This run uses the ASAP7 PDK with modified .lib files. The gates' delay, capacitance and power values were changed, so the results differ from those of the original ASAP7. The other PDK files (.lef, .gds, wire RC) are unchanged.

## src/rtl/gamma_cp_deserializer.sv

```systemverilog
// Re-assembles serial colour planes from the gamma corrector into one parallel pixel.
// Broken plane sequences are dropped and counted, and the block resynchronises on the next plane 0.
module gamma_cp_deserializer #(
  parameter int DATA_WIDTH   = 10,
  parameter int CPSEL_WIDTH  = 2,
  parameter int NUM_CP       = 3,
  parameter int ERRCNT_WIDTH = 8
) (
  input  logic                    clk,
  input  logic                    rstn,
  input  logic                    ce,
  input  logic                    inpvalid,
  input  logic [CPSEL_WIDTH-1:0]  cpin,
  input  logic [DATA_WIDTH-1:0]   din,
  input  logic                    clr_err,
  output logic                    outvalid,
  output logic [DATA_WIDTH-1:0]   dout0,
  output logic [DATA_WIDTH-1:0]   dout1,
  output logic [DATA_WIDTH-1:0]   dout2,
  output logic                    seqerr,
  output logic [ERRCNT_WIDTH-1:0] errcnt
);

  typedef enum logic [1:0] {
    EXP0 = 2'd0,
    EXP1 = 2'd1,
    EXP2 = 2'd2
  } state_t;

  localparam logic [CPSEL_WIDTH-1:0]  LAST_CP = CPSEL_WIDTH'(NUM_CP - 1);
  localparam logic [ERRCNT_WIDTH-1:0] ERR_MAX = '1;

  state_t                  state;
  state_t                  state_nxt;
  logic [CPSEL_WIDTH-1:0]  exp_cp;
  logic                    last_plane;
  logic                    seq_err;
  logic                    cap0_en;
  logic                    cap1_en;
  logic [DATA_WIDTH-1:0]   cap0;
  logic [DATA_WIDTH-1:0]   cap1;

  // A tag >= NUM_CP can never equal the expected plane, so one compare covers both error cases.
  always_comb begin
    state_nxt  = state;
    exp_cp     = '0;
    last_plane = 1'b0;
    seq_err    = 1'b0;
    cap0_en    = 1'b0;
    cap1_en    = 1'b0;

    case (state)
      EXP0:    exp_cp = CPSEL_WIDTH'(0);
      EXP1:    exp_cp = CPSEL_WIDTH'(1);
      EXP2:    exp_cp = CPSEL_WIDTH'(2);
      default: exp_cp = '0;
    endcase

    if (inpvalid) begin
      if (cpin == exp_cp) begin
        if (cpin == LAST_CP) begin
          last_plane = 1'b1;
          state_nxt  = EXP0;
        end else begin
          cap0_en   = (state == EXP0);
          cap1_en   = (state == EXP1);
          state_nxt = (state == EXP0) ? EXP1 : EXP2;
        end
      end else begin
        seq_err = 1'b1;
        if (cpin == '0) begin
          cap0_en   = 1'b1;
          state_nxt = EXP1;
        end else begin
          state_nxt = EXP0;
        end
      end
    end
  end

  always_ff @(posedge clk) begin
    if (!rstn) begin
      state <= EXP0;
    end else if (ce) begin
      state <= state_nxt;
    end
  end

  always_ff @(posedge clk) begin
    if (!rstn) begin
      outvalid <= 1'b0;
      cap0     <= '0;
      cap1     <= '0;
      dout0    <= '0;
      dout1    <= '0;
      dout2    <= '0;
      seqerr   <= 1'b0;
      errcnt   <= '0;
    end else if (ce) begin
      outvalid <= last_plane;

      if (cap0_en) begin
        cap0 <= din;
      end
      if (cap1_en) begin
        cap1 <= din;
      end

      // The final plane bypasses the capture registers and lands straight in the output.
      if (last_plane) begin
        dout0 <= cap0;
        if (NUM_CP == 3) begin
          dout1 <= cap1;
          dout2 <= din;
        end else begin
          dout1 <= din;
          dout2 <= '0;
        end
      end

      if (seq_err) begin
        seqerr <= 1'b1;
        if (clr_err) begin
          errcnt <= ERRCNT_WIDTH'(1);
        end else if (errcnt != ERR_MAX) begin
          errcnt <= errcnt + ERRCNT_WIDTH'(1);
        end
      end else if (clr_err) begin
        seqerr <= 1'b0;
        errcnt <= '0;
      end
    end
  end

endmodule

```

## config.mk

```make
export PLATFORM = asap7
export DESIGN_NAME = gamma_cp_deserializer
export DESIGN_NICKNAME = d
export VERILOG_FILES = /design/src/rtl/gamma_cp_deserializer.sv
export SDC_FILE = /design/constraint.sdc
export NUM_CORES = 1
export LEC_CHECK = 0
export BC_NLDM_LIB_FILES = /design/modified/asap7sc7p5t_AO_RVT_FF_nldm_211120.lib /design/modified/asap7sc7p5t_INVBUF_RVT_FF_nldm_220122.lib /design/modified/asap7sc7p5t_OA_RVT_FF_nldm_211120.lib /design/modified/asap7sc7p5t_SIMPLE_RVT_FF_nldm_211120.lib /design/modified/asap7sc7p5t_SEQ_RVT_FF_nldm_220123.lib
export BUFFER_PORTS_ARGS = -buffer_cell BUFx2_ASAP7_75t_R
export CORE_MARGIN = 1
export CORE_UTILIZATION = 60
export CORNER = BC
export DETAILED_ROUTE_END_ITERATION = 6
export GPL_TIMING_DRIVEN = 0
export PLACE_DENSITY_LB_ADDON = 0.12
export SLEW_MARGIN = 20
export SYNTH_ARGS = -nofsm -noshare
export SYNTH_HDL_FRONTEND = slang
export SYNTH_SLANG_ARGS = --single-unit
export TNS_END_PERCENT = 30
```

## constraint.sdc

```tcl
# times in ps, capacitances in fF
create_clock -name clk -period 910 [get_ports clk]
set_input_delay 0 -clock clk [delete_from_list [all_inputs] [get_ports clk]]
set_output_delay 0 -clock clk [all_outputs]
set_load 10 [all_outputs]
```

## asap7_excerpts/config.mk

```make
# From asap7/config.mk (excerpt)
# The design's config.mk overrides what is set with ?=.
export DONT_USE_CELLS          = *x1p*_ASAP7* *xp*_ASAP7*
export DONT_USE_CELLS          += SDF* ICG*
export IO_PLACER_H             ?= M4
export IO_PLACER_V             ?= M5
export MIN_ROUTING_LAYER       ?= M2
export MIN_CLK_ROUTING_LAYER   ?= M4
export MAX_ROUTING_LAYER       ?= M7
```

## asap7_excerpts/tech.lef

```lef
# From asap7/lef/asap7_tech_1x_201209.lef (excerpt)
LAYER M1
  TYPE ROUTING ;
  DIRECTION VERTICAL ;
  PITCH 0.036 ;
  WIDTH 0.018 ;
END M1
LAYER M2
  TYPE ROUTING ;
  DIRECTION HORIZONTAL ;
  WIDTH 0.018 ;
  PITCH 0.045 0.036 ;
END M2
LAYER M3
  TYPE ROUTING ;
  DIRECTION VERTICAL ;
  PITCH 0.036 ;
  WIDTH 0.018 ;
END M3
LAYER M4
  TYPE ROUTING ;
  DIRECTION HORIZONTAL ;
  PITCH 0.048 ;
  WIDTH 0.024 ;
END M4
LAYER M5
  TYPE ROUTING ;
  DIRECTION VERTICAL ;
  PITCH 0.048 ;
  WIDTH 0.024 ;
END M5
LAYER M6
  TYPE ROUTING ;
  DIRECTION HORIZONTAL ;
  PITCH 0.064 ;
  WIDTH 0.032 ;
END M6
LAYER M7
  TYPE ROUTING ;
  DIRECTION VERTICAL ;
  PITCH 0.064 ;
  WIDTH 0.032 ;
  TYPE ROUTING ;
  DIRECTION VERTICAL ;
END M7
# From asap7/lef/asap7sc7p5t_28_R_1x_220121a.lef (excerpt)
SITE asap7sc7p5t
  CLASS CORE ;
  SIZE 0.054 BY 0.270 ;
END asap7sc7p5t
```

## asap7_excerpts/setRC.tcl

```tcl
# From asap7/setRC.tcl (excerpt)
# Resistance in kohm and capacitance in fF, per um of wire. Final timing uses extracted values instead.
set_layer_rc -layer M2 -resistance 4.62311E-02 -capacitance 1.84542E-01
set_layer_rc -layer M3 -resistance 3.63251E-02 -capacitance 1.53955E-01
set_layer_rc -layer M4 -resistance 2.03083E-02 -capacitance 1.89434E-01
set_layer_rc -layer M5 -resistance 1.93005E-02 -capacitance 1.71593E-01
set_layer_rc -layer M6 -resistance 1.18619E-02 -capacitance 1.76146E-01
set_layer_rc -layer M7 -resistance 1.25311E-02 -capacitance 1.47030E-01
set_wire_rc -signal -resistance 3.23151E-02 -capacitance 1.73323E-01
set_wire_rc -clock -resistance 5.13971E-02 -capacitance 1.44549E-01
```

## asap7_excerpts/modified/cells.lib

```liberty
/* modified .lib (not the original values) */
/* An excerpt, not the whole library; the values are the modified ones that the flow read. Cells:
   for some kinds of gate, the type with the most instances after synthesis of run 1. Some cells of
   the worst setup path after synthesis of run 1 are included. Delay tables are given for some arcs
   of that path, cut to the rows and columns near its slews and loads. Further tables are examples,
   with their first few index points only. Units and nominal conditions, the same in each file, are
   given once. Other cells, attributes and tables are omitted. */
/* /design/modified/asap7sc7p5t_AO_RVT_FF_nldm_211120.lib (modified) */
library (asap7sc7p5t_AO_RVT_FF_nldm_211120) {
  delay_model : table_lookup;
  capacitive_load_unit (1,ff);
  leakage_power_unit : "1pW";
  time_unit : "1ps";
  voltage_unit : "1V";
  nom_voltage : 0.77;
  lu_table_template (delay_template_7x7_x1) {
    variable_1 : input_net_transition;
    variable_2 : total_output_net_capacitance;
  }
  cell (AO21x1_ASAP7_75t_R) {
    area : 0.08748;
    leakage_power () {
      value : 237.844;
    }
    pin (Y) {
      direction : output;
      function : "(A1 * A2) + (B)";
      timing () {
        related_pin : "A2";
        timing_sense : positive_unate;
        timing_type : combinational;
        cell_fall (delay_template_7x7_x1) {
          index_1 ("20, 40");
          index_2 ("0.72, 1.44");
          values ( \
            "25.012, 28.1474", \
            "30.2735, 33.4989" \
          );
        }
      }
    }
    pin (A1) {
      direction : input;
      capacitance : 0.74401;
      rise_capacitance : 0.74401;
      fall_capacitance : 0.733916;
    }
    pin (A2) {
      direction : input;
      capacitance : 0.761008;
      rise_capacitance : 0.761008;
      fall_capacitance : 0.760801;
    }
    pin (B) {
      direction : input;
      capacitance : 0.761356;
      rise_capacitance : 0.752182;
      fall_capacitance : 0.761356;
    }
  }
}
/* /design/modified/asap7sc7p5t_INVBUF_RVT_FF_nldm_220122.lib (modified) */
library (asap7sc7p5t_INVBUF_RVT_FF_nldm_211120) {
  lu_table_template (delay_template_7x7_x1) {
    variable_1 : input_net_transition;
    variable_2 : total_output_net_capacitance;
  }
  cell (BUFx2_ASAP7_75t_R) {
    area : 0.0729;
    leakage_power () {
      value : 226.144;
    }
    pin (Y) {
      direction : output;
      function : "A";
    }
    pin (A) {
      direction : input;
      capacitance : 0.519338;
      rise_capacitance : 0.519338;
      fall_capacitance : 0.519035;
    }
  }
  cell (BUFx3_ASAP7_75t_R) {
    area : 0.08748;
    pin (Y) {
      direction : output;
      function : "A";
      timing () {
        related_pin : "A";
        timing_sense : positive_unate;
        timing_type : combinational;
        cell_fall (delay_template_7x7_x1) {
          index_1 ("10, 20, 40");
          index_2 ("2.88, 5.76, 11.52, 23.04");
          values ( \
            "23.5632, 27.7089, 35.0523, 48.9598", \
            "28.2764, 32.4299, 39.7929, 53.6892", \
            "35.4861, 39.8238, 47.3316, 61.2939" \
          );
        }
      }
    }
    pin (A) {
      direction : input;
      capacitance : 0.624162;
      rise_capacitance : 0.624029;
      fall_capacitance : 0.624162;
    }
  }
  cell (INVx1_ASAP7_75t_R) {
    area : 0.04374;
    leakage_power () {
      value : 83.8236;
    }
    pin (Y) {
      direction : output;
      function : "!A";
      timing () {
        related_pin : "A";
        timing_sense : negative_unate;
        timing_type : combinational;
        cell_rise (delay_template_7x7_x1) {
          index_1 ("5, 10, 20");
          index_2 ("0.72, 1.44, 2.88");
          values ( \
            "5.86879, 8.10032, 12.47", \
            "7.5389, 10.0005, 14.3505", \
            "9.90243, 13.1722, 18.3247" \
          );
        }
      }
    }
    pin (A) {
      direction : input;
      capacitance : 0.635856;
      rise_capacitance : 0.635821;
      fall_capacitance : 0.635856;
    }
  }
}
/* /design/modified/asap7sc7p5t_OA_RVT_FF_nldm_211120.lib (modified) */
library (asap7sc7p5t_OA_RVT_FF_nldm_211120) {
  lu_table_template (delay_template_7x7_x1) {
    variable_1 : input_net_transition;
    variable_2 : total_output_net_capacitance;
  }
  power_lut_template (power_template_7x7_x1) {
    variable_1 : input_transition_time;
    variable_2 : total_output_net_capacitance;
  }
  cell (OA211x2_ASAP7_75t_R) {
    area : 0.11664;
    leakage_power () {
      value : 154.917;
    }
    pin (Y) {
      direction : output;
      function : "(A1 * B * C) + (A2 * B * C)";
      timing () {
        related_pin : "A1";
        timing_sense : positive_unate;
        timing_type : combinational;
        cell_rise (delay_template_7x7_x1) {
          index_1 ("5, 10");
          index_2 ("1.44, 2.88");
          values ( \
            "24.5859, 28.2492", \
            "26.3889, 29.9307" \
          );
        }
      }
      internal_power () {
        related_pin : "C";
        when : "(!A1 * A2 * B)";
        rise_power (power_template_7x7_x1) {
          index_1 ("5, 10, 20");
          index_2 ("1.44, 2.88");
          values ( \
            "0.210428, 0.215929", \
            "0.208476, 0.213791", \
            "0.206054, 0.210544" \
          );
        }
      }
    }
    pin (A1) {
      direction : input;
      capacitance : 0.741397;
      rise_capacitance : 0.735195;
      fall_capacitance : 0.741397;
    }
    pin (A2) {
      direction : input;
      capacitance : 0.781474;
      rise_capacitance : 0.780992;
      fall_capacitance : 0.781474;
    }
    pin (B) {
      direction : input;
      capacitance : 0.598713;
      rise_capacitance : 0.598713;
      fall_capacitance : 0.589499;
    }
    pin (C) {
      direction : input;
      capacitance : 0.612748;
      rise_capacitance : 0.612748;
      fall_capacitance : 0.601625;
    }
  }
}
/* /design/modified/asap7sc7p5t_SIMPLE_RVT_FF_nldm_211120.lib (modified) */
library (asap7sc7p5t_SIMPLE_RVT_FF_nldm_250407) {
  lu_table_template (delay_template_7x7) {
    variable_1 : input_net_transition;
    variable_2 : total_output_net_capacitance;
  }
  power_lut_template (power_template_7x7) {
    variable_1 : input_transition_time;
    variable_2 : total_output_net_capacitance;
  }
  cell (AND4x1_ASAP7_75t_R) {
    area : 0.10206;
    cell_leakage_power : 100.401;
    leakage_power () {
      value : 100.401;
    }
    pin (Y) {
      direction : output;
      function : "(A * B * C * D)";
      timing () {
        related_pin : "A";
        timing_sense : positive_unate;
        timing_type : combinational;
        cell_rise (delay_template_7x7) {
          index_1 ("5, 10, 20");
          index_2 ("0.72, 1.44, 2.88");
          values ( \
            "26.2673, 30.249, 36.9329", \
            "27.8648, 31.8447, 38.5119", \
            "31.4407, 35.4025, 42.0496" \
          );
        }
      }
    }
    pin (A) {
      direction : input;
      capacitance : 0.62471;
      rise_capacitance : 0.623569;
      fall_capacitance : 0.62471;
    }
    pin (B) {
      direction : input;
      capacitance : 0.583166;
      rise_capacitance : 0.583166;
      fall_capacitance : 0.57315;
    }
    pin (C) {
      direction : input;
      capacitance : 0.581505;
      rise_capacitance : 0.581505;
      fall_capacitance : 0.5706;
    }
    pin (D) {
      direction : input;
      capacitance : 0.598553;
      rise_capacitance : 0.598553;
      fall_capacitance : 0.586956;
    }
  }
  cell (NAND2x1_ASAP7_75t_R) {
    area : 0.08748;
    cell_leakage_power : 152.618;
    leakage_power () {
      value : 152.618;
    }
    pin (Y) {
      direction : output;
      function : "(!A) + (!B)";
      timing () {
        related_pin : "A";
        timing_sense : negative_unate;
        timing_type : combinational;
        cell_rise (delay_template_7x7) {
          index_1 ("5, 10, 20");
          index_2 ("0.72, 1.44, 2.88");
          values ( \
            "12.4079, 15.6115, 21.8389", \
            "15.0304, 18.2531, 24.5229", \
            "19.6709, 23.5054, 30.0224" \
          );
        }
      }
      internal_power () {
        related_pin : "B";
        rise_power (power_template_7x7) {
          index_1 ("5, 10");
          index_2 ("0.72, 1.44");
          values ( \
            "0.152805, 0.167066", \
            "0.139367, 0.15174" \
          );
        }
      }
    }
    pin (A) {
      direction : input;
      capacitance : 1.23004;
      rise_capacitance : 1.23004;
      fall_capacitance : 1.19165;
    }
    pin (B) {
      direction : input;
      capacitance : 1.23183;
      rise_capacitance : 1.22999;
      fall_capacitance : 1.23183;
    }
  }
  cell (NOR2x1_ASAP7_75t_R) {
    area : 0.08748;
    cell_leakage_power : 75.6903;
    leakage_power () {
      value : 75.6903;
    }
    pin (Y) {
      direction : output;
      function : "(!A * !B)";
      timing () {
        related_pin : "B";
        timing_sense : negative_unate;
        timing_type : combinational;
        cell_rise (delay_template_7x7) {
          index_1 ("10, 20, 40");
          index_2 ("0.72, 1.44");
          values ( \
            "11.0261, 14.1451", \
            "13.6781, 17.8537", \
            "17.2311, 22.6587" \
          );
        }
      }
    }
    pin (A) {
      direction : input;
      capacitance : 0.980496;
      rise_capacitance : 0.947475;
      fall_capacitance : 0.980496;
    }
    pin (B) {
      direction : input;
      capacitance : 0.993771;
      rise_capacitance : 0.993771;
      fall_capacitance : 0.992007;
    }
  }
  cell (OR3x1_ASAP7_75t_R) {
    area : 0.08748;
    cell_leakage_power : 99.7452;
    leakage_power () {
      value : 99.7452;
    }
    pin (Y) {
      direction : output;
      function : "(A) + (B) + (C)";
      timing () {
        related_pin : "A";
        timing_sense : positive_unate;
        timing_type : combinational;
        cell_fall (delay_template_7x7) {
          index_1 ("20, 40, 80");
          index_2 ("1.44, 2.88, 5.76");
          values ( \
            "37.9328, 44.4929, 55.8787", \
            "44.9256, 51.6547, 63.2712", \
            "55.2068, 61.9838, 73.6465" \
          );
        }
      }
    }
    pin (A) {
      direction : input;
      capacitance : 0.732138;
      rise_capacitance : 0.732138;
      fall_capacitance : 0.730763;
    }
    pin (B) {
      direction : input;
      capacitance : 0.686769;
      rise_capacitance : 0.673635;
      fall_capacitance : 0.686769;
    }
    pin (C) {
      direction : input;
      capacitance : 0.72382;
      rise_capacitance : 0.709143;
      fall_capacitance : 0.72382;
    }
  }
  cell (OR3x2_ASAP7_75t_R) {
    area : 0.10206;
    pin (Y) {
      direction : output;
      function : "(A) + (B) + (C)";
      timing () {
        related_pin : "A";
        timing_sense : positive_unate;
        timing_type : combinational;
        cell_rise (delay_template_7x7) {
          index_1 ("5, 10, 20");
          index_2 ("1.44, 2.88");
          values ( \
            "17.8195, 21.2583", \
            "20.1846, 23.6199", \
            "23.9701, 27.4542" \
          );
        }
      }
    }
    pin (A) {
      direction : input;
      capacitance : 0.73312;
      rise_capacitance : 0.73312;
      fall_capacitance : 0.73196;
    }
    pin (B) {
      direction : input;
      capacitance : 0.68671;
      rise_capacitance : 0.673447;
      fall_capacitance : 0.68671;
    }
    pin (C) {
      direction : input;
      capacitance : 0.720617;
      rise_capacitance : 0.706012;
      fall_capacitance : 0.720617;
    }
  }
  cell (OR4x1_ASAP7_75t_R) {
    area : 0.10206;
    pin (Y) {
      direction : output;
      function : "(A) + (B) + (C) + (D)";
      timing () {
        related_pin : "D";
        timing_sense : positive_unate;
        timing_type : combinational;
        cell_fall (delay_template_7x7) {
          index_1 ("10, 20, 40");
          index_2 ("0.72, 1.44, 2.88");
          values ( \
            "40.4595, 44.8879, 52.129", \
            "42.779, 47.2196, 54.4604", \
            "46.439, 50.9738, 58.319" \
          );
        }
      }
    }
    pin (A) {
      direction : input;
      capacitance : 0.735762;
      rise_capacitance : 0.735762;
      fall_capacitance : 0.734026;
    }
    pin (B) {
      direction : input;
      capacitance : 0.687282;
      rise_capacitance : 0.674401;
      fall_capacitance : 0.687282;
    }
    pin (C) {
      direction : input;
      capacitance : 0.685814;
      rise_capacitance : 0.671626;
      fall_capacitance : 0.685814;
    }
    pin (D) {
      direction : input;
      capacitance : 0.706096;
      rise_capacitance : 0.69067;
      fall_capacitance : 0.706096;
    }
  }
  cell (XNOR2x2_ASAP7_75t_R) {
    area : 0.16038;
    cell_leakage_power : 237.722;
    leakage_power () {
      value : 237.722;
    }
    pin (Y) {
      direction : output;
      function : "(A * B) + (!A * !B)";
      timing () {
        related_pin : "A";
        timing_sense : non_unate;
        timing_type : combinational;
        cell_rise (delay_template_7x7) {
          index_1 ("5, 10");
          index_2 ("1.44, 2.88");
          values ( \
            "21.7721, 24.1528", \
            "22.9852, 25.3717" \
          );
        }
      }
    }
    pin (A) {
      direction : input;
      capacitance : 1.04977;
      rise_capacitance : 1.04356;
      fall_capacitance : 1.04977;
    }
    pin (B) {
      direction : input;
      capacitance : 0.98391;
      rise_capacitance : 0.98391;
      fall_capacitance : 0.89067;
    }
  }
}
/* /design/modified/asap7sc7p5t_SEQ_RVT_FF_nldm_220123.lib (modified) */
library (asap7sc7p5t_SEQ_RVT_FF_nldm_220123) {
  lu_table_template (delay_template_7x7) {
    variable_1 : input_net_transition;
    variable_2 : total_output_net_capacitance;
  }
  power_lut_template (passive_power_template_7x1) {
    variable_1 : input_transition_time;
  }
  cell (DFFHQNx1_ASAP7_75t_R) {
    area : 0.2916;
    leakage_power () {
      value : 331.536;
    }
    pin (QN) {
      direction : output;
      function : "IQN";
      timing () {
        related_pin : "CLK";
        timing_sense : non_unate;
        timing_type : rising_edge;
        cell_fall (delay_template_7x7) {
          index_1 ("5, 10");
          index_2 ("2.88, 5.76");
          values ( \
            "46.5534, 56.4766", \
            "48.2664, 58.1885" \
          );
        }
      }
    }
    pin (CLK) {
      direction : input;
      capacitance : 0.475029;
      rise_capacitance : 0.470879;
      fall_capacitance : 0.475029;
      internal_power () {
        when : "(!D * !QN)";
        fall_power (passive_power_template_7x1) {
          index_1 ("5, 10, 20");
          values ( \
            "0.496358, 0.492351, 0.488785" \
          );
        }
      }
    }
    pin (D) {
      direction : input;
      capacitance : 0.565429;
      rise_capacitance : 0.565429;
      fall_capacitance : 0.563523;
    }
    ff (IQN,IQNN) {
      clocked_on : "CLK";
      next_state : "!D";
    }
  }
}
```

(results with the modified .lib)
# == After elaboration in Yosys (flattened, before gate mapping) ==
# Cells that the tools add are included.
# W data, S select, Z words.
# op_classes
n_eq_ne,5
add_sub_neg,1
n_mux,23
n_reduce_logical,10
# op_table
op,n
$mux W8,4
$mux W1,15
$reduce_and A2 Y1,5
$add A8 B1 Y8 const B,1
$ne A8 B8 Y1 const B,1
$mux W2,3
$eq A2 B2 Y1 const B,2
$logic_not A2 Y1,2
$pmux W2 S2,1
$reduce_bool A2 Y1,2
$reduce_and A3 Y1,1
$eq A2 B1 Y1 const B,1
$eq A2 B2 Y1,1
# totals
inputBits,17
regBits,62
wordCells,48
output_inout_bits,40

# == Logic depth before layout (Yosys ltp) ==
# Gate-level depths: netlist of run 1.
# logic_depth
ltp_word,7
mapped_depth,8
depth_no_buf,6

# == Worst setup path before layout of run 1 ==
# Ideal clock, no wire load.
# synth_path
path_kind,flip-flop to flip-flop
startpoint,register errcnt[0]
endpoint,register errcnt[1]
synth_period_minus_slack_ps,300.2
path_stages_with_launch,8
setup_time_ps,17.0
slack_ps,609.8
required_time_ps,893.0
arrival_time_ps,283.2
path_buffers,1
path_cell_list,DFFHQNx1 > OR3x1 > OR3x1 > OR4x1 > AO21x1 > BUFx3 > NOR2x1 > OR3x2
# synth_via
elab_chain_cells,4
elab_cells_between_ends,7
cone_classes,add/sub: 1; eq/ne: 1; mux: 3; reduce/logical: 2
# synth_rtl
item,line_no,text
start: declaration,21,output logic [ERRCNT_WIDTH-1:0] errcnt
start signal: assignment,126,errcnt <= errcnt + ERRCNT_WIDTH'(1);
$add A8 B1 Y8,126,
$mux W8,125,end else if (errcnt != ERR_MAX) begin
$mux W8,123,if (clr_err) begin
$mux W8,121,if (seq_err) begin
# Parallel ways exist; a longest one is shown, timed or not. The select of a mux whose other input is x is not followed.
# A chain may end at the register's enable or synchronous reset.

# == Worst setup path after layout of run 1 ==
# layout_path
startpoint,register errcnt[0]
endpoint,register errcnt[5]
# The elaborated chain is that of the path after synthesis.

# == Cells and area after synthesis of run 1, for the excerpt's cell types ==
# synth_cells_by_type
lib_cell,n,total_area_um2
INVx1,68,2.974
DFFHQNx1,62,18.079
NAND2x1,54,4.724
OA211x2,53,6.182
BUFx2,14,1.021
NOR2x1,8,0.700
AND4x1,7,0.714
AO21x1,7,0.612
OR3x1,6,0.525
BUFx3,5,0.437
OR4x1,4,0.408
XNOR2x2,1,0.160
OR3x2,1,0.102
types not in the excerpt (8),19,2.085
total,309,38.724

# == Cell delays on the worst setup path before layout of run 1 ==
# Ideal clock, no wire load.
# synth_path_start
path_kind,flip-flop to flip-flop
launch_clock_arrival_ps,0.0
# synth_arcs
lib_cell,arc,edge_in_out,input_slew_ps,fanout,load_fF,arc_delay_ps
DFFHQNx1,CLK -> QN,rise -> fall,0.0,6,4.45,50.2
OR3x1,A -> Y,fall -> fall,35.9,3,2.35,47.7
OR3x1,C -> Y,fall -> fall,26.2,3,1.98,42.1
OR4x1,D -> Y,fall -> fall,23.2,2,1.79,49.6
AO21x1,A2 -> Y,fall -> fall,24.1,1,0.62,25.7
BUFx3,A -> Y,fall -> fall,10.2,5,8.55,31.3
NOR2x1,B -> Y,fall -> rise,26.3,1,0.73,14.9
OR3x2,A -> Y,rise -> rise,19.3,1,0.57,21.6
# synth_path_end
arrival_time_ps,283.2
required_time_ps,893.0
slack_ps,609.8

(results with the modified .lib)
==> results of run 1 <==
## flip-flops by register name, summed over array words and instances, names as in the netlist
signal,count
state,2
cap0,10
seqerr,1
dout1,10
dout2,10
dout0,10
errcnt,8
outvalid,1
cap1,10
## cell usage after synthesis
library cell / number
AND2x2: 2
AND2x4: 1
AND4x1: 7
AND5x1: 1
AO21x1: 7
AOI211x1: 1
AOI21x1: 1
BUFx2: 14
BUFx3: 5
DFFHQNx1: 62
INVx1: 68
NAND2x1: 54
NOR2x1: 8
OA211x2: 53
OA21x2: 5
OAI21x1: 5
OR2x2: 3
OR3x1: 6
OR3x2: 1
OR4x1: 4
XNOR2x2: 1
## what timing repair did
item,CTS,global route
setup endpoints to repair,0,0
endpoints found under the hold margin,37,7
hold buffers,32,3
## critical path, cell delays in order (launching register included)
cell and delay [ps]:
DFFHQNx1 62, OR3x1 51, OR3x1 45, OR4x1 52
AO21x1 27, BUFx3 32, OAI21x1 11, AO21x1 24
## per-stage QoR
stage          hold slack, ps  instance area [sq um]  setup slack [ps]  total power, W
2_1_floorplan            15.4                   38.7               610       0.0000832
3_3_place_gp             39.6                   44.4               599       0.0000868
3_5_place_dp             39.8                   44.4               598       0.0000868
4_1_cts                 0.890                   48.0               597        0.000141
5_1_grt                 0.209                   48.2               586        0.000146
6_report                 2.40                   48.2               594        0.000142
## metal layers
layer  wire length (um)  vias up  global-route usage  part of all wire
M6                    0        0                   0                 0
M3                  317      181               0.164              0.44
M2                  278     1474               0.199              0.39
M5                   32        2              0.0434             0.045
M4                   90       34              0.0396              0.13
M7                    0        -                   0                 0
M1                    -     1201                   -                 -
## cells by family (layout without fill, tap and decap cells)
| group | count (synthesis) | count (layout) |
|---|---|---|
| compound gates | 72 | 72 |
| xor+xnor | 1 | 1 |
| buf+inv | 87 | 192 |
| flops | 62 | 62 |
| simple gates | 87 | 87 |
## cell type report
| class | count | area, sq um |
|---|---|---|
| Sequential cell | 62 | 18.1 |
| Buffer | 19 | 1.46 |
| Fill cell | 342 | 14.4 |
| Tap cell | 58 | 1.69 |
| Clock buffer | 11 | 0.889 |
| Inverter | 68 | 2.97 |
| Clock inverter | 5 | 0.394 |
| Timing Repair Buffer | 89 | 6.49 |
| Multi-Input combinational cell | 160 | 16.2 |
## power by group through the flow
stage	Sequential, W	Clock (W)	Combinational, W
finish	0.0000714	0.0000552	0.0000153
global route	0.0000715	0.0000583	0.0000160
global placement	0.0000740	0	0.0000127
floorplan	0.0000740	0	0.00000926
CTS	0.0000713	0.0000547	0.0000150
detailed placement	0.0000741	0	0.0000128
## worst paths after layout
kind	startpoint	to	slack, ps	cells past startpoint
min	din[5]	dout2[5]	2	4
max reg2reg	errcnt[0]	errcnt[5]	594	7
min reg2reg	errcnt[7]	errcnt[7]	54	1
max	errcnt[0]	errcnt[5]	594	7
==> out/results.ini, run 1 <==
[run_status]
status = complete, no violations

[sta]
finalHoldViolCount = 0
finClkSkew_ps = 5.56
fin_crit_ps = 316
worstMarginPinSlew_ps = 81.4
setup_viol = 0
relSlewSlack = 0.746
rsz0062_at_grt = no
fin_crit_sh = 0.347
slew_viol_final = 0
clock.fmax_ghz = 3.16
finalSetupTns_ps = 0

[setup_path]
crit_required_ps = 969
critical_path_arrival_ps = 375
path_class = flip-flop to flip-flop
critPathLaunchType = flip-flop
endpoint_kind = flip-flop
cp_max_fo = 6

[global_routing]
grt_max_degree = 12
globalRouteOverflowTotal = 0
grt_pass1_vias = 2656
grt_pass1_wl_um = 1160
track_usage = 0.0906

[yosys]
synth_cells = 309
synthTopCellsByArea = DFFHQNx1 (47%), OA211x2 (16%), NAND2x1 (12%), INVx1 (7.7%), BUFx2 (2.6%)
synth_top_area_cell = DFFHQNx1
synth_cell_type_count = 21
syn_area_sq_um = 38.7
synth_simple_gate_area_share = 0.203
synthesis.area_per_instance_sq_um = 0.125
yosysSeqAreaShare = 0.467
synth_comb_area_leader = compound AO/OA/AOI/OAI gates
yosys.area_share.adder = 0
ys_warn_count = 1
yosys.area.top_type_share = 0.467
synth.net_count = 326
ys_ff_latch = 62
synth_compound_area_frac = 0.211
synth_xor_area_frac = 0.00414

[routing]
drt_wl_total_um = 719
drt_iter0_drc = 70
detailroute.via_count = 2892
postRouteAntennaNets = 0
drtPass1Iterations = 4
via_per_inst = 6.13
wl_per_cell_um = 1.52
drc_errors = 0

[layout]
num-nets-final = 426
drive_gt1_frac = 0.459
layout_common_cells = BUFx2 (112), INVx1 (68), DFFHQNx1 (62)
diodes = 0
final_common_cell = BUFx2
stdcell_count = 472
area_growth_pct = 24.4
fin_util = 0.770

[pwr]
peakVddDrop_mv = 0.820
pwr-share-seq = 0.503
power_frac_clock = 0.389
swShare = 0.337
pwr-share-comb = 0.108
internal_power_w = 0.0000939
power_density_mw_per_mm2 = 2940
switchingPower_w = 0.0000478
p_leak_nw = 65.0

[clock_tree]
cts.sinks = 62
ctsResizeCount = 0
post-cts-setup-buffers = 0
cts.path.max_buffers = 2
cts_buffers = 9
clock-root-buffer = BUFx2
cts_tree = done
ctsHtreeMaxLevel = 3
clk_latency_ps = 71
clkSlewWorstSetupHoldPaths_ps = 37

[min_path]
hp-class = primary input to flip-flop

[place]
gp_congestion = 0.520
post-dp-hpwl_um = 503
port_buffers = 54
place_inst = 421

[floorplanning]
rows = 29
die_y_um = 10.0
dieArea_sq_um = 101
core-area_sq_um = 62.6
die_x_um = 10.0
initial_core_util = 0.619
ios = 57

[job]
max_cap_viol_count = 0

Power figures use the tool's default switching activity.
==> run 2, diff against run 1 <==
CORE_UTILIZATION = 56   (was 60)
clock period = 310 ps   (was 910 ps; I/O delays follow)
(results with the modified .lib)
==> run 2 against run 1 <==
Sequential power rose to 2.9 times the previous value. Clock power rose to 2.9 times the previous value. Critical path depth did not move. Die area rose by 5.7%. Via count rose by 1.3%. Clock-buffer cell count did not move. Maximum frequency rose by 4.6%. Combinational power rose to 3.0 times the previous value. Utilization fell by 4.3 points. Sequential share of layout area fell by 0.35 points. Largest cell class unchanged. First-iteration DRC count fell by 56%. Clock skew fell by 1.3 ps.
==> out/results.ini, run 2 (synthesis results as in run 1) <==
[setup_path]
crit_path_top_delay_cell = DFFHQNx1
r2r_slack_ps = 8
endpoint_kind = flip-flop
worstReg2RegStart = errcnt[1]
cp_max_fo = 5
rr_worst_depth = 7
crit_path_max_incr_delay_ps = 56
critPathLaunchType = flip-flop
path_class = flip-flop to flip-flop
critical_path_arrival_ps = 360
r2r_end = errcnt[4]
crit_required_ps = 368
worstPathCellList = OR3x1 -> OR3x1 -> OR4x1 -> AO21x1 -> BUFx3 -> OAI21x1 -> AO21x1

[sta]
fin_crit_sh = 0.975
finClkSkew_ps = 4.30
relSlewSlack = 0.750
slew_viol_final = 0
setup_viol = 0
whs_ps = 3.64
finalSetupTns_ps = 0
worstMarginPinSlew_ps = 79.9
finalHoldViolCount = 0
setup_slack_ps = 7.65
rsz0062_at_grt = no
clock.fmax_ghz = 3.31
fin_crit_ps = 302

[routing]
via_per_inst = 6.12
postRouteAntennaNets = 0
drtPass1Iterations = 3
drt_wl_total_um = 741
detailroute.via_count = 2930
drc_errors = 0
wl_per_cell_um = 1.55
drt_iter0_drc = 31

[run_status]
status = complete, no violations

[clock_tree]
cts_buffers = 9
cts.sinks = 62
clock-root-buffer = BUFx2
ctsHtreeMaxLevel = 3
cts_tree = done
clk_latency_ps = 71
clkSlewWorstSetupHoldPaths_ps = 38
cts.path.max_buffers = 2

[global_routing]
grt_pass1_wl_um = 1210
globalRouteOverflowTotal = 0
track_usage = 0.0866
grt_pass1_vias = 2746
grt_max_degree = 12

[min_path]
hp-class = primary input to flip-flop
min_path_cells = 4
hold_path_end = dout2[3]
holdCritStartpoint = din[3]

[floorplanning]
dieArea_sq_um = 106
die_y_um = 10.3
core-area_sq_um = 66.9
rows = 30
initial_core_util = 0.579
die_x_um = 10.3
ios = 57

[layout]
layout_common_cells = BUFx2 (113), INVx1 (68), DFFHQNx1 (61)
drive_gt1_frac = 0.468
num-nets-final = 431
area_growth_pct = 25.7
diodes = 0
final_common_cell = BUFx2
stdcell_count = 479

[pwr]
peakVddDrop_mv = 2.08
finalPower_w = 0.000416
power_density_mw_per_mm2 = 8540
p_leak_nw = 66.8

[job]
max_cap_viol_count = 0

[place]
gp_congestion = 0.510
port_buffers = 54
pre_cts_slack_ps = -1.95
post-dp-hpwl_um = 511
place_inst = 423

## run 2: changes by cell type in the layout (fill, tap and decap cells not counted)
cell      previous run  this run
INVx3                3         4
INVx5                0         1
INVx6                1         0
BUFx3                5         9
DFFHQNx1            62        61
DFFHQNx2             0         1
INVx2                1         0
BUFx2              112       113
## run 2: per-layer routing
layer,up-vias,wire [um],GRT usage
M4,39,85,0.0326
M7,-,0,0
M6,0,0,0
M5,0,31,0.0401
M3,166,345,0.166
M1,1211,-,-
M2,1514,277,0.186
## run 2: stage by stage
stage / util / cell area, sq um
after global placement: 0.664 / 44.4
after detailed placement: 0.664 / 44.4
after floorplan: - / 38.7
after global routing: 0.727 / 48.7
after CTS: 0.719 / 48.1
final: 0.727 / 48.7
## run 2: final cells by class
| class | instances | area (sq um) |
|---|---|---|
| clock buffer | 11 | 0.889 |
| multi-input combinational | 160 | 16.2 |
| sequential | 62 | 18.1 |
| buffer | 19 | 1.46 |
| timing repair buffer | 94 | 6.91 |
| tap | 60 | 1.75 |
| fill | 370 | 18.2 |
| inverter | 68 | 2.97 |
| clock inverter | 5 | 0.394 |
## run 2: worst max-delay path by stage
stage | startpoint | end | slack [ps] | cells after the start
3_3_place_gp | errcnt[0] | errcnt[1] | -1 | 7
2_1_floorplan | errcnt[0] | errcnt[1] | 10 | 7
4_1_cts | errcnt[1] | errcnt[4] | 0.2 | 7
6_report | errcnt[1] | errcnt[4] | 8 | 7
3_5_place_dp | errcnt[0] | errcnt[1] | -2 | 7
5_1_grt | errcnt[1] | errcnt[2] | 2 | 7
## run 2: power breakdown
part           switching (W)  internal (W)
clock network       0.000109     0.0000513
logic              0.0000277     0.0000185
registers         0.00000227      0.000207
total               0.000139      0.000277
## run 2: critical path, delay by kind of cell, from the launching register on
family / cells / cell delay [ps]
buffers and inverters: 1 / 32
flip-flops: 1 / 56
AND/OR/NAND/NOR: 3 / 137
AO/OA/AOI/OAI: 3 / 63
## run 2: timing repair
| item | in CTS | in global routing |
|---|---|---|
| resized for setup | 1 | 0 |
| setup buffers | 1 | 3 |
| hold buffers | 32 | 4 |
| endpoints found under the hold margin | 37 | 6 |
| pin swaps | 1 | 2 |
| setup endpoints to repair | 4 | 5 |
==> run 3, diff against run 2 <==
==> constraint.sdc (replaced) <==
# times in ps, capacitances in fF
create_clock -name clk -period 310 [get_ports clk]
set_input_delay 15.5 -clock clk [delete_from_list [all_inputs] [get_ports clk]]
set_output_delay 15.5 -clock clk [all_outputs]
set_load 10 [all_outputs]
(results with the modified .lib)
==> run 3 against run 2 <==
Via count shrank 1.9%. Critical path type unchanged. Power shrank 0.29%. Cell area shrank 1.5%. Critical endpoint unchanged. Highest routed layer unchanged. Maximum frequency grew 0.45%.
==> out/results.ini, run 3 (synthesis results as in run 1) <==
[clock_tree]
clock-root-buffer = BUFx2
cts_tree = done
cts.path.max_buffers = 2
cts_buffers = 9
ctsHtreeMaxLevel = 3
clkSlewWorstSetupHoldPaths_ps = 34
cts.sinks = 62
clk_latency_ps = 69

[sta]
relSlewSlack = 0.747
whs_ps = 8.99
slew_viol_final = 0
finClkSkew_ps = 4.63
fin_crit_sh = 0.971
fin_crit_ps = 301
finalHoldViolCount = 0
worstMarginPinSlew_ps = 80.9
clock.fmax_ghz = 3.32
rsz0062_at_grt = no
setup_viol = 0

[place]
gp_congestion = 0.510
place_inst = 423
post-dp-hpwl_um = 511
placed_area_sq_um = 44.4
port_buffers = 54

[routing]
drtPass1Iterations = 4
wl_m3_um = 340
drt_wl_total_um = 728
detailroute.wirelength.m4_um = 75
drt_iter0_drc = 57
via_per_inst = 6.13
postRouteAntennaNets = 0
top_layer_used = M5
detailroute.via_count = 2873
m2_length_um = 282
wl_per_cell_um = 1.55
drc_errors = 0

[layout]
fin_area_sq_um = 48.0
stdcell_count = 469
final_common_cell = BUFx2
area_growth_pct = 23.8
fill_cells = 370
fin_util = 0.717
num-nets-final = 421
drive_gt1_frac = 0.455
diodes = 0
layout_common_cells = BUFx2 (103), INVx1 (68), DFFHQNx1 (61)

[setup_path]
cp_max_fo = 5
path_class = flip-flop to flip-flop
critPathLaunchType = flip-flop
endpoint_kind = flip-flop
crit_required_ps = 368
critical_path_arrival_ps = 359

[min_path]
hp-class = primary input to flip-flop

[global_routing]
grt_pass1_vias = 2722
grt_pass1_wl_um = 1190
grt_max_degree = 12
track_usage = 0.0854
globalRouteOverflowTotal = 0

[floorplanning]
ios = 57
die_x_um = 10.3
core-area_sq_um = 66.9
rows = 30
initial_core_util = 0.579
dieArea_sq_um = 106
die_y_um = 10.3

[pwr]
power_density_mw_per_mm2 = 8640
p_leak_nw = 65.2
peakVddDrop_mv = 2.09

[run_status]
status = complete, no violations

[job]
max_cap_viol_count = 0

run 3: cell types whose count changed in the layout (fill, tap and decap cells not counted), sizes merged:
| cell | previous run | this run |
|---|---|---|
| BUF | 124 | 114 |
run 3: routing by layer:
layer  vias to the layer above  global-route usage
M1                        1191                   -
M2                        1495               0.182
M3                         147               0.164
M4                          40              0.0322
M5                           0              0.0409
M6                           0                   0
M7                           -                   0
run 3: path summary, 6_finish.rpt:
check                                from         to  slack [ps]  depth (start not counted)
worst min-delay path              cpin[0]   state[1]           9                          3
worst min register to register  errcnt[7]  errcnt[7]          53                          1
worst max-delay path            errcnt[1]  errcnt[4]           9                          7
worst max register to register  errcnt[1]  errcnt[4]           9                          7
run 3: stage by stage:
step           setup TNS (ps)  power (W)  setup WS (ps)
2_1_floorplan               0   0.000244           9.83
5_1_grt                     0   0.000426           1.86
3_3_place_gp            -1.42   0.000255          -1.42
3_5_place_dp            -1.95   0.000255          -1.95
4_1_cts                     0   0.000414          0.244
6_report                    0   0.000415           9.00
run 3: where the power goes:
| part | internal, W | total, W | switching [W] |
|---|---|---|---|
| registers | 0.000207 | 0.000209 | 0.00000227 |
| clock network | 0.0000513 | 0.000161 | 0.000109 |
| logic | 0.0000174 | 0.0000449 | 0.0000274 |
| total | 0.000275 | 0.000415 | 0.000139 |
run 3: repair_timing:
action,CTS,global route
hold buffers,23,3
gates resized for setup,1,0
gates cloned,0,0
setup buffers,1,3
pin swaps,1,2
setup endpoints to repair,4,6
hold endpoints to repair,35,7
run 3: final cells by class:
type	instances	area [sq um]	share of cell area
Sequential cell	62	18.1	0.377
Multi-Input combinational cell	160	16.2	0.338
Timing Repair Buffer	84	6.18	0.129
Inverter	68	2.97	0.0620
Tap cell	60	1.75	0.0365
Buffer	19	1.46	0.0304
Clock buffer	11	0.889	0.0185
Clock inverter	5	0.394	0.00821
run 3: worst max-delay path: stages, from the launching register on:
cell      delay [ps]
DFFHQNx1          56
OR3x1             46
OR3x1             41
OR4x1             50
AO21x1            27
BUFx3             32
OAI21x1           12
AO21x1            24
